## src/rtl/demux_pkg.sv

```systemverilog
// rtl/demux_pkg.sv - select codes and output count for the 1-to-4 result demultiplexer
package demux_pkg;

  localparam int NUM_OUT = 4;

  // Same S1:S0 encoding as the ALU 4-to-1 mux
  localparam logic [1:0] SEL_A = 2'b00;
  localparam logic [1:0] SEL_B = 2'b01;
  localparam logic [1:0] SEL_C = 2'b10;
  localparam logic [1:0] SEL_D = 2'b11;

endpackage

```

## src/rtl/demux_slot.sv

```systemverilog
// rtl/demux_slot.sv - one-entry holding register for a single demux output
module demux_slot
  import demux_pkg::*;
#(
  parameter int WIDTH = 32
) (
  input  logic             clk,
  input  logic             rst,
  input  logic             load,
  input  logic [WIDTH-1:0] load_data,
  input  logic             sink_ready,
  output logic             valid,
  output logic [WIDTH-1:0] data,
  output logic             can_load
);

  // A full slot can still take a word when its sink drains it this cycle
  assign can_load = !valid || sink_ready;

  always_ff @(posedge clk) begin
    if (rst) begin
      valid <= 1'b0;
      data  <= '0;
    end else if (load) begin
      valid <= 1'b1;
      data  <= load_data;
    end else if (valid && sink_ready) begin
      valid <= 1'b0;
    end
  end

endmodule

```

## src/rtl/demux1to4_pipe.sv

```systemverilog
// rtl/demux1to4_pipe.sv - registered 1-to-4 demultiplexer with per-output handshaking
module demux1to4_pipe
  import demux_pkg::*;
#(
  parameter int WIDTH = 32
) (
  input  logic             clk,
  input  logic             rst,
  input  logic             in_valid,
  output logic             in_ready,
  input  logic [1:0]       in_sel,
  input  logic [WIDTH-1:0] in_data,
  output logic [3:0]       out_valid,
  input  logic [3:0]       out_ready,
  output logic [WIDTH-1:0] out_data_a,
  output logic [WIDTH-1:0] out_data_b,
  output logic [WIDTH-1:0] out_data_c,
  output logic [WIDTH-1:0] out_data_d
);

  logic [NUM_OUT-1:0] load;
  logic [NUM_OUT-1:0] can_load;
  logic [WIDTH-1:0]   slot_data [NUM_OUT];
  logic               fire;

  assign in_ready = !rst && can_load[in_sel];
  assign fire     = in_valid && in_ready;

  always_comb begin
    load = '0;
    case (in_sel)
      SEL_A:   load[0] = fire;
      SEL_B:   load[1] = fire;
      SEL_C:   load[2] = fire;
      default: load[3] = fire;
    endcase
  end

  for (genvar k = 0; k < NUM_OUT; k++) begin : g_slot
    demux_slot #(.WIDTH(WIDTH)) u_slot (
      .clk        (clk),
      .rst        (rst),
      .load       (load[k]),
      .load_data  (in_data),
      .sink_ready (out_ready[k]),
      .valid      (out_valid[k]),
      .data       (slot_data[k]),
      .can_load   (can_load[k])
    );
  end

  assign out_data_a = slot_data[0];
  assign out_data_b = slot_data[1];
  assign out_data_c = slot_data[2];
  assign out_data_d = slot_data[3];

endmodule

```

## config.mk

```make
export PLATFORM = asap7
export DESIGN_NAME = demux1to4_pipe
export DESIGN_NICKNAME = d
export VERILOG_FILES = /design/src/rtl/demux_pkg.sv /design/src/rtl/demux_slot.sv /design/src/rtl/demux1to4_pipe.sv
export SDC_FILE = /design/constraint.sdc
export NUM_CORES = 1
export LEC_CHECK = 0
export BUFFER_PORTS_ARGS = -buffer_cell BUFx2_ASAP7_75t_R
export CORE_MARGIN = 1
export CORE_UTILIZATION = 55
export CORNER = TC
export DETAILED_ROUTE_END_ITERATION = 12
export PLACE_DENSITY = 0.89
export SETUP_SLACK_MARGIN = 5.0
export SLEW_MARGIN = 20
export SYNTH_ARGS = -nofsm -noshare
export SYNTH_HDL_FRONTEND = slang
export SYNTH_SLANG_ARGS = --single-unit
```

## constraint.sdc

```tcl
# times in ps, capacitances in fF
create_clock -name clk -period 425 [get_ports clk]
set_clock_uncertainty 5 [all_clocks]
set_input_delay 85 -clock clk [delete_from_list [all_inputs] [get_ports clk]]
set_output_delay 85 -clock clk [all_outputs]
set_load 2 [all_outputs]
```

==> flow_summary.toml, run 1 <==
[run_status]
status = "finished clean"

[synth]
synth_nets = 631
netlist_instances = 590
syn_avg_cell_area_um2 = 0.130
synth_cell_types = 19
synth_seq_cells = 132
syn-cell-area_um2 = 76.9
yosysWarnings = 1
ys_seq_area_share_pct = 50.1

[timing]
tns_ps = 0
layout_setup_ws_ps = 88.9
maxSlewHeadroom_pct = 59.1
min_period_ps = 336
finalHoldViolations = 0
fmax_mhz = 2980
maxSlewViolCount = 0
period_share_pct = 79.1
setup_viol = 0
rsz0062_at_grt = "false"
worst_pin_slew_ps = 131

[clock_network]
cts.sinks = 132
cts_tree = "built"
hold_buffers = 0
cts_resized = 0
cts_buffers = 17
cts-root-buf = "BUFx4"
clock_path_buffers = 2
cts.clk_slew.worst_paths_ps = 15
postCtsSetupBuffers = 0
clock_latency_ps = 82
htreeDepth = 4

[floorplanning]
die_w_um = 13.8
io_pins = 174
start_util_pct = 56.3
core_um2 = 137
die_h_um = 13.8
rows = 43
dieArea_um2 = 191

[power]
p_total_uw = 905
pwr-share-clk_pct = 46.9
ir_drop_mv = 4.68
combinationalPowerShare_pct = 9.6
p_per_area_nw_per_um2 = 9460
leakage_uw = 0.0982
switching_share_pct = 23.4
intPower_uw = 693
seqPwrFrac_pct = 43.6
switchingPower_uw = 212

[critical_path]
cp.arrival_ps = 246
reg2reg_depth = 5
worstSetupEndpointType = "primary output"
slowest_stage = "DFFHQNx1"
required_ps = 335
max_stage_delay_ps = 56
critPathMaxFanout = 3
worstSetupPathType = "reg -> out"
cp_cell_sequence = "OR2x2 -> OAI21x1 -> NAND2x1 -> AND4x1 -> BUFx2"
critPathLaunchType = "flop"

[grt]
grt_max_degree = 129
track_usage_pct = 10.3
grt_overflow = 0
grt_pass1_vias = 5482
grt_pass1_wl_um = 2580

[final_layout]
fin_nets = 787
final_common_cell = "BUFx2"
areaGrowthSynthToFinish_pct = 24.3
layoutNonFillerInstCount = 845
finish.utilization_pct = 70.0
layout_common_cells = "BUFx2 (173), INVx1 (134), DFFHQNx1 (132)"
layout-drive-gt1-share_pct = 54.7
diodes = 0

[placed_design]
post-place-ws_ps = 79.4
gp_congestion = 0.556
hpwl_um = 1120
placedCellCount = 811
portBuffers = 173

[drt]
wl_m4_um = 193
routed_wl_um = 1620
wl_per_cell_um = 1.91
drt_iter0_drc = 120
drt-m2-wl_um = 605
drt_first_pass_iters = 4
wl_m3_um = 750
vias = 5603
ant_nets = 0
vias_per_cell = 6.63
route.detailed.drc = 0

[run]
drv_cap = 0

[worst_hold_path]
min_path_type = "in -> reg"
hold_depth = 2
==> worst max-delay path: cells and delay by family, from the launching register on <==
kind	cells	cell delay, ps
simple gates	3	73
compound gates	1	12
flops	1	56
buf+inv	1	22
==> worst paths after layout <==
path                                                           from  slack (ps)                                endpoint
worst max-delay path            g_slot[3].u_slot.valid$_SDFFE_PP0P_          89                                in_ready
worst min-delay path                                            rst          19     g_slot[3].u_slot.valid$_SDFFE_PP0P_
worst max register to register  g_slot[1].u_slot.valid$_SDFFE_PP0P_         116  g_slot[1].u_slot.data[14]$_SDFFE_PP0P_
worst min register to register  g_slot[3].u_slot.valid$_SDFFE_PP0P_          75     g_slot[3].u_slot.valid$_SDFFE_PP0P_
==> sequential cells by signal (all words and copies together), names as in the netlist <==
| register | flops |
|---|---|
| g_slot.u_slot.data | 128 |
| g_slot.u_slot.valid | 4 |
==> cells in the mapped netlist <==
library cell  number  area share [%]
BUFx3              7            0.80
INVx1            134             7.6
BUFx4f             1            0.15
DFFHQNx1         132              50
OAI21x1            1            0.15
BUFx6f             6             1.1
OR2x2             66             7.5
INVx2              3            0.23
NOR2x1             4            0.46
OR4x1              2            0.27
OR3x1              1            0.11
BUFx2             31             2.9
AOI21x1            2            0.30
OA211x2          128              19
AND4x1             1            0.13
OA21x2             2            0.27
AND5x2             2            0.76
NAND2x1           65             7.4
OR5x1              2            0.30
==> metal layers <==
metal / part of all wire (%) / GRT usage [%]
M6: 0 / 0
M7: 0 / 0
M5: 4.1 / 3.53
M4: 12 / 4.93
M2: 37 / 21.9
M3: 46 / 20.1
==> logic make-up after synthesis <==
family | count (synthesis) | share of synthesized area (%)
DFF | 132 | 50.1
and+or+nand+nor | 143 | 16.9
buffers and inverters | 182 | 12.9
AOI/OAI and AO/OA | 133 | 20.1
==> per-stage QoR <==
stage          hold slack (ps)  instance area [µm²]
2_1_floorplan             67.7                 76.9
3_3_place_gp              73.7                 88.8
3_5_place_dp              72.3                 88.8
4_1_cts                   17.8                 95.0
5_1_grt                   16.2                 95.6
6_report                  19.2                 95.6
==> power by group through the flow <==
| stage | clock (µW) | sequential, µW | combinational [µW] |
|---|---|---|---|
| after floorplan | 0 | 405 | 58.1 |
| after global placement | 0 | 406 | 83.3 |
| after detailed placement | 0 | 406 | 84.6 |
| after CTS | 426 | 395 | 84.9 |
| after global routing | 438 | 394 | 90.8 |
| final | 424 | 394 | 86.5 |
==> cell type report <==
| class | instances | area (µm²) |
|---|---|---|
| sequential | 132 | 38.5 |
| clock inverter | 10 | 1.15 |
| timing repair buffer | 182 | 13.9 |
| fill | 636 | 41.1 |
| inverter | 137 | 6.04 |
| clock buffer | 22 | 5.00 |
| tap | 86 | 2.51 |
| multi-input combinational | 276 | 28.5 |
(Power assumes the default switching activity.)
==> run 2, diff against run 1 <==
--- a/config.mk
+++ b/config.mk
@@ -5,12 +5,13 @@
 export SDC_FILE = /design/constraint.sdc
 export NUM_CORES = 1
 export LEC_CHECK = 0
+export ABC_AREA = 1
 export BUFFER_PORTS_ARGS = -buffer_cell BUFx2_ASAP7_75t_R
 export CORE_MARGIN = 1
-export CORE_UTILIZATION = 55
+export CORE_UTILIZATION = 51
 export CORNER = TC
 export DETAILED_ROUTE_END_ITERATION = 12
-export PLACE_DENSITY = 0.89
+export PLACE_DENSITY = 0.84
 export SETUP_SLACK_MARGIN = 5.0
 export SLEW_MARGIN = 20
 export SYNTH_ARGS = -nofsm -noshare
==> constraint.sdc (replaced) <==
# times in ps, capacitances in fF
create_clock -name clk -period 305 [get_ports clk]
set_clock_uncertainty 5 [all_clocks]
set_input_delay 61 -clock clk [delete_from_list [all_inputs] [get_ports clk]]
set_output_delay 61 -clock clk [all_outputs]
set_load 2 [all_outputs]
==> run 2 against run 1 <==
- final cell count grew 24%
- utilization is 8.7 points lower
- sequential cell count unchanged
- die area up 44%
- wire length rose by 36%
- critical path type unchanged
- critical endpoint unchanged
- largest cell class is now multi-input combinational cells
==> flow_summary.toml, run 2 <==
[clock_network]
cts.clk_slew.worst_paths_ps = 16
clock_path_buffers = 2
cts.sinks = 132
cts_tree = "built"
clock_latency_ps = 84
cts_buffers = 17
cts-root-buf = "BUFx4"
htreeDepth = 4

[power]
ir_drop_mv = 3.79
p_total_uw = 1290
leakage_uw = 0.118
p_per_area_nw_per_um2 = 10100

[synth]
syn-cell-area_um2 = 109
synth_commonest_cells = "INVx1 (141), AOI21x1 (133), DFFHQNx1 (132), NAND3x1 (128), OAI21x1 (128)"
synth_seq_cells = 132
synth_top_area_cell = "DFFHQNx1"
synthArstFlopShare_pct = 0
synth_cell_types = 16
synthFlopType = "DFFHQNx1"
synthDominantCellAreaShare_pct = 35.4
synth_top_cells_by_area = "DFFHQNx1 (35%), NAND3x1 (19%), AOI21x1 (14%)"
synth_nets = 831
syn_avg_cell_area_um2 = 0.138
ys_seq_area_share_pct = 35.4
synth_most_common_cell = "INVx1"
netlist_instances = 790
yosysWarnings = 1

[timing]
rsz0062_at_grt = "true"
period_share_pct = 97.3
hold_ws_ps = 5.53
finalHoldViolations = 0
tns_ps = 0
worst_pin_slew_ps = 162
maxSlewViolCount = 0
maxSlewHeadroom_pct = 49.4
fmax_mhz = 3370
min_period_ps = 297
setup_viol = 0

[grt]
grt_overflow = 0
grt_pass1_vias = 6710
track_usage_pct = 9.56
grt_pass1_wl_um = 3410
grt_max_degree = 132

[drt]
wl_per_cell_um = 2.09
routed_wl_um = 2190
vias = 7274
drt_iter0_drc = 98
drt_first_pass_iters = 3
route.detailed.drc = 0
ant_nets = 0
vias_per_cell = 6.93

[floorplanning]
die_h_um = 16.6
rows = 53
core_um2 = 208
dieArea_um2 = 275
die_w_um = 16.6
start_util_pct = 52.3
io_pins = 174

[placed_design]
gp_congestion = 0.536
portBuffers = 173
placedCellCount = 1004
hpwl_um = 1550

[final_layout]
finish.utilization_pct = 61.3
top_regs = "g_slot.u_slot.data (128), g_slot.u_slot.valid (4)"
fin_nets = 972
layoutNonFillerInstCount = 1050
multi_input_area_um2 = 53.5
fill_cells = 1041
layout_common_cells = "BUFx2 (175), INVx1 (137), AOI21x1 (133)"
ff_latch_area_um2 = 38.5
diodes = 0
final_common_cell = "BUFx2"
areaGrowthSynthToFinish_pct = 17.3
largest-register = "g_slot.u_slot.data"
largest_register_ffs = 128
layout-drive-gt1-share_pct = 29.2

[critical_path]
required_ps = 239
critPathMaxFanout = 2
cp.arrival_ps = 231
critPathLaunchType = "flop"
worstSetupPathType = "reg -> out"
worstSetupEndpointType = "primary output"
ff2ff_setup_slack_ps = 19

[worst_hold_path]
min_path_type = "in -> reg"

[run]
drv_cap = 0

[run_status]
status = "finished clean"
-- run 2: cell count changes in the layout (fill, tap and decap cells not counted), sizes merged, moves of 2 or more --
| cell | before | now |
|---|---|---|
| AND5 | 2 | 0 |
| AOI21 | 2 | 133 |
| BUF | 204 | 252 |
| INV | 146 | 151 |
| NAND2 | 65 | 10 |
| NAND3 | 0 | 128 |
| NOR2 | 4 | 8 |
| OA21 | 2 | 0 |
| OA211 | 128 | 0 |
| OAI21 | 1 | 128 |
| OR2 | 66 | 0 |
| OR4 | 2 | 0 |
| OR5 | 2 | 0 |
-- run 2: timing repair --
| item | CTS | global route |
|---|---|---|
| gates cloned | 0 | 1 |
| endpoints found under the hold margin | 2 | 0 |
| pin swaps | 8 | 8 |
| setup buffers | 6 | 2 |
| setup endpoints to repair | 1 | 14 |
| hold buffers | 3 | 0 |
| gates resized for setup | 1 | 1 |
-- run 2: routing by layer --
metal  share of wire [%]  global-route usage, %  vias to the layer above  wire length [µm]
M6                     0                      0                        0                 0
M7                     0                      0                        -                 0
M3                    49                   18.7                      429              1060
M1                     -                      -                     2803                 -
M4                   9.9                   3.35                       99               217
M5                   3.4                   2.72                        2                75
M2                    38                   21.9                     3941               835
-- run 2: critical path, cell delays in order, from the launching register on --
cell,delay [ps]
DFFHQNx1,56
NOR2x1,21
AOI21x1,18
NAND2x2,17
NOR2x2,15
BUFx6f,19
-- run 2: where the power goes --
part / switching, µW / internal (µW)
clock: 221 / 345
combinational: 127 / 57.8
sequential: 3.08 / 531
total: 351 / 934
-- run 2: cell families after synthesis --
logic type	after synthesis	share of synthesized area, %
flops	132	35.4
buf+inv	249	15.4
compound gates	261	28.0
simple gates	148	21.2
-- run 2: cell type report --
| type | count | area share (%) |
|---|---|---|
| multi-input cells | 409 | 41.9 |
| flip-flops and latches | 132 | 30.2 |
| repair buffers | 228 | 16.1 |
| inverters | 143 | 4.98 |
| clock buffers | 24 | 3.84 |
| well taps | 106 | 2.43 |
| clock inverters | 8 | 0.538 |
-- run 2: final timing paths --
kind	end	from	cells past startpoint
setup / recovery	in_ready	g_slot[0].u_slot.valid$_SDFFE_PP0P_	5
hold / removal	g_slot[1].u_slot.valid$_SDFFE_PP0P_	out_ready[1]	4
setup reg to reg	g_slot[0].u_slot.data[16]$_SDFFE_PP0P_	g_slot[0].u_slot.valid$_SDFFE_PP0P_	10
hold reg to reg	g_slot[3].u_slot.data[11]$_SDFFE_PP0P_	g_slot[3].u_slot.data[11]$_SDFFE_PP0P_	3
-- run 2: per-stage QoR --
stage	instance area (µm²)	worst slack [ps]
after detailed placement	120	7.55
after floorplan	109	16.8
after CTS	126	6.17
after global routing	127	-2.49
final	127	8.18
after global placement	120	10.0
==> run 3, diff against run 2 <==
==> constraint.sdc (replaced) <==
# times in ps, capacitances in fF
create_clock -name clk -period 305 [get_ports clk]
set_clock_uncertainty 5 [all_clocks]
set_input_delay 61 -clock clk [delete_from_list [all_inputs] [get_ports clk]]
set_output_delay 61 -clock clk [all_outputs]
set_load 5 [all_outputs]
==> run 3 against run 2 <==
- register-to-register slack about the same
- final cell count fell by 0.19%
- die area stayed put
- clock power about the same
- non-clock buffer count fell by 2
- combinational power up 7%
- critical path depth did not move
- global-route usage barely moved
- sequential share of layout area about the same
- largest power group unchanged
- hold slack about the same
- total power increased by 1.0%
==> flow_summary.toml, run 3 (synthesis gave the netlist of run 2 again) <==
[run_status]
status = "finished clean"

[power]
switching_share_pct = 28.1
seqPwrFrac_pct = 41.1
combinationalPowerShare_pct = 15.3
leakage_uw = 0.118
intPower_uw = 934
switchingPower_uw = 364
pwr-share-clk_pct = 43.6
p_per_area_nw_per_um2 = 10200
p_total_uw = 1300
ir_drop_mv = 3.81

[critical_path]
critPathLaunchType = "flop"
cp.arrival_ps = 233
cp_cell_sequence = "NOR2x1 -> AOI21x1 -> NAND2x2 -> NOR2x2 -> BUFx6f"
critPathMaxFanout = 2
worstSetupPathType = "reg -> out"
required_ps = 239
reg2reg_depth = 10
ff2ff_setup_slack_ps = 18
max_stage_delay_ps = 56
worstSetupEndpointType = "primary output"
r2r_end = "g_slot[0].u_slot.data[16]$_SDFFE_PP0P_"
slowest_stage = "DFFHQNx1"
r2r-start = "g_slot[0].u_slot.valid$_SDFFE_PP0P_"

[placed_design]
dpl-instance-area_um2 = 120
gp_congestion = 0.536
hpwl_um = 1550
portBuffers = 173

[drt]
drt_iter0_drc = 95
ant_nets = 0
routed_wl_um = 2200
wl_per_cell_um = 2.10
vias = 7322
route.detailed.drc = 0
drt_first_pass_iters = 4
vias_per_cell = 6.99

[final_layout]
layout_common_cells = "BUFx2 (175), INVx1 (137), AOI21x1 (133)"
layout-drive-gt1-share_pct = 29.1
areaGrowthSynthToFinish_pct = 17.1
largest-register = "g_slot.u_slot.data"
diodes = 0
final_common_cell = "BUFx2"
fin_area_um2 = 127
top_regs = "g_slot.u_slot.data (128), g_slot.u_slot.valid (4)"
fin_nets = 970
largest_register_ffs = 128
finish.utilization_pct = 61.2

[timing]
maxSlewViolCount = 0
finalHoldViolations = 0
period_share_pct = 98.2
fmax_mhz = 3340
maxSlewHeadroom_pct = 49.6
rsz0062_at_grt = "true"
worst_pin_slew_ps = 161
hold_ws_ps = 5.54
tns_ps = 0
setup_viol = 0
min_period_ps = 299

[worst_hold_path]
hold_end = "g_slot[1].u_slot.valid$_SDFFE_PP0P_"
min_path_type = "in -> reg"
hp-start = "out_ready[1]"
hold_depth = 4

[clock_network]
clock_latency_ps = 84
cts.sinks = 132
clock_path_buffers = 2
cts_buffers = 17
htreeDepth = 4
cts.clk_slew.worst_paths_ps = 16
cts_tree = "built"
cts-root-buf = "BUFx4"

[floorplanning]
core_um2 = 208
die_h_um = 16.6
dieArea_um2 = 275
rows = 53
io_pins = 174
start_util_pct = 52.3
die_w_um = 16.6

[grt]
grt_use_m3_pct = 18.7
grt_util_m2_pct = 21.9
grt_busiest_layer = "M2"
grt_pass1_wl_um = 3410
grt_pass1_vias = 6713
grt_overflow = 0
gr-usage-m4_pct = 3.42
track_usage_pct = 9.57
grt_max_degree = 132

[run]
drv_cap = 0
==> run 3: changes by cell type in the layout (fill, tap and decap cells not counted) <==
cell and delta:
BUFx3 -2
==> run 3: area by class of cell <==
class                           count  area, µm²
Tap cell                          106       3.09
Clock buffer                       24       4.90
Inverter                          143       6.34
Clock inverter                      8      0.685
Sequential cell                   132       38.5
Multi-Input combinational cell    409       53.5
Fill cell                        1040       80.6
Timing Repair Buffer              226       20.3
==> run 3: power by group through the flow <==
stage               Sequential, µW  Combinational, µW  Clock, µW
floorplan                      550                165          0
global route                   533                205        586
detailed placement             550                192          0
CTS                            534                194        569
finish                         534                198        566
global placement               550                191          0
==> run 3: metrics by stage <==
step                      instances  worst slack (ps)
after detailed placement       1004              7.55
after floorplan                 790              9.13
final                          1048              5.54
after global placement         1004              10.0
after global routing           1048             -3.81
after CTS                      1044              3.17
==> run 3: worst max path at each step <==
stage / from / end / slack (ps) / cells past startpoint
after floorplan: in_sel[1] / g_slot[0].u_slot.data[0]$_SDFFE_PP0P_ / 9 / 11
final: g_slot[0].u_slot.valid$_SDFFE_PP0P_ / in_ready / 6 / 5
after global routing: g_slot[2].u_slot.valid$_SDFFE_PP0P_ / in_ready / -4 / 5
after detailed placement: in_sel[1] / g_slot[2].u_slot.data[4]$_SDFFE_PP0P_ / 8 / 8
after global placement: in_sel[1] / g_slot[2].u_slot.data[4]$_SDFFE_PP0P_ / 10 / 8
after CTS: g_slot[0].u_slot.valid$_SDFFE_PP0P_ / in_ready / 3 / 5
==> run 3: worst max-delay path, delay by kind of cell (launching register included) <==
kind / cells / cell delay (ps)
AO/OA/AOI/OAI: 1 / 18
buffers and inverters: 1 / 21
flip-flops: 1 / 56
AND/OR/NAND/NOR: 3 / 53
==> run 3: layer usage <==
metal,up-vias,wire length [µm]
M1,2799,-
M2,3983,832
M3,439,1070
M4,99,217
M5,2,76
M6,0,0
M7,-,0
==> run 3: repair_timing <==
action / 4_1_cts / 5_1_grt
hold buffers: 3 / 0
resized for setup: 3 / 0
hold endpoints to repair: 2 / 0
cloned: 0 / 1
setup buffers: 5 / 1
pin swaps: 10 / 5
setup endpoints to repair: 1 / 25
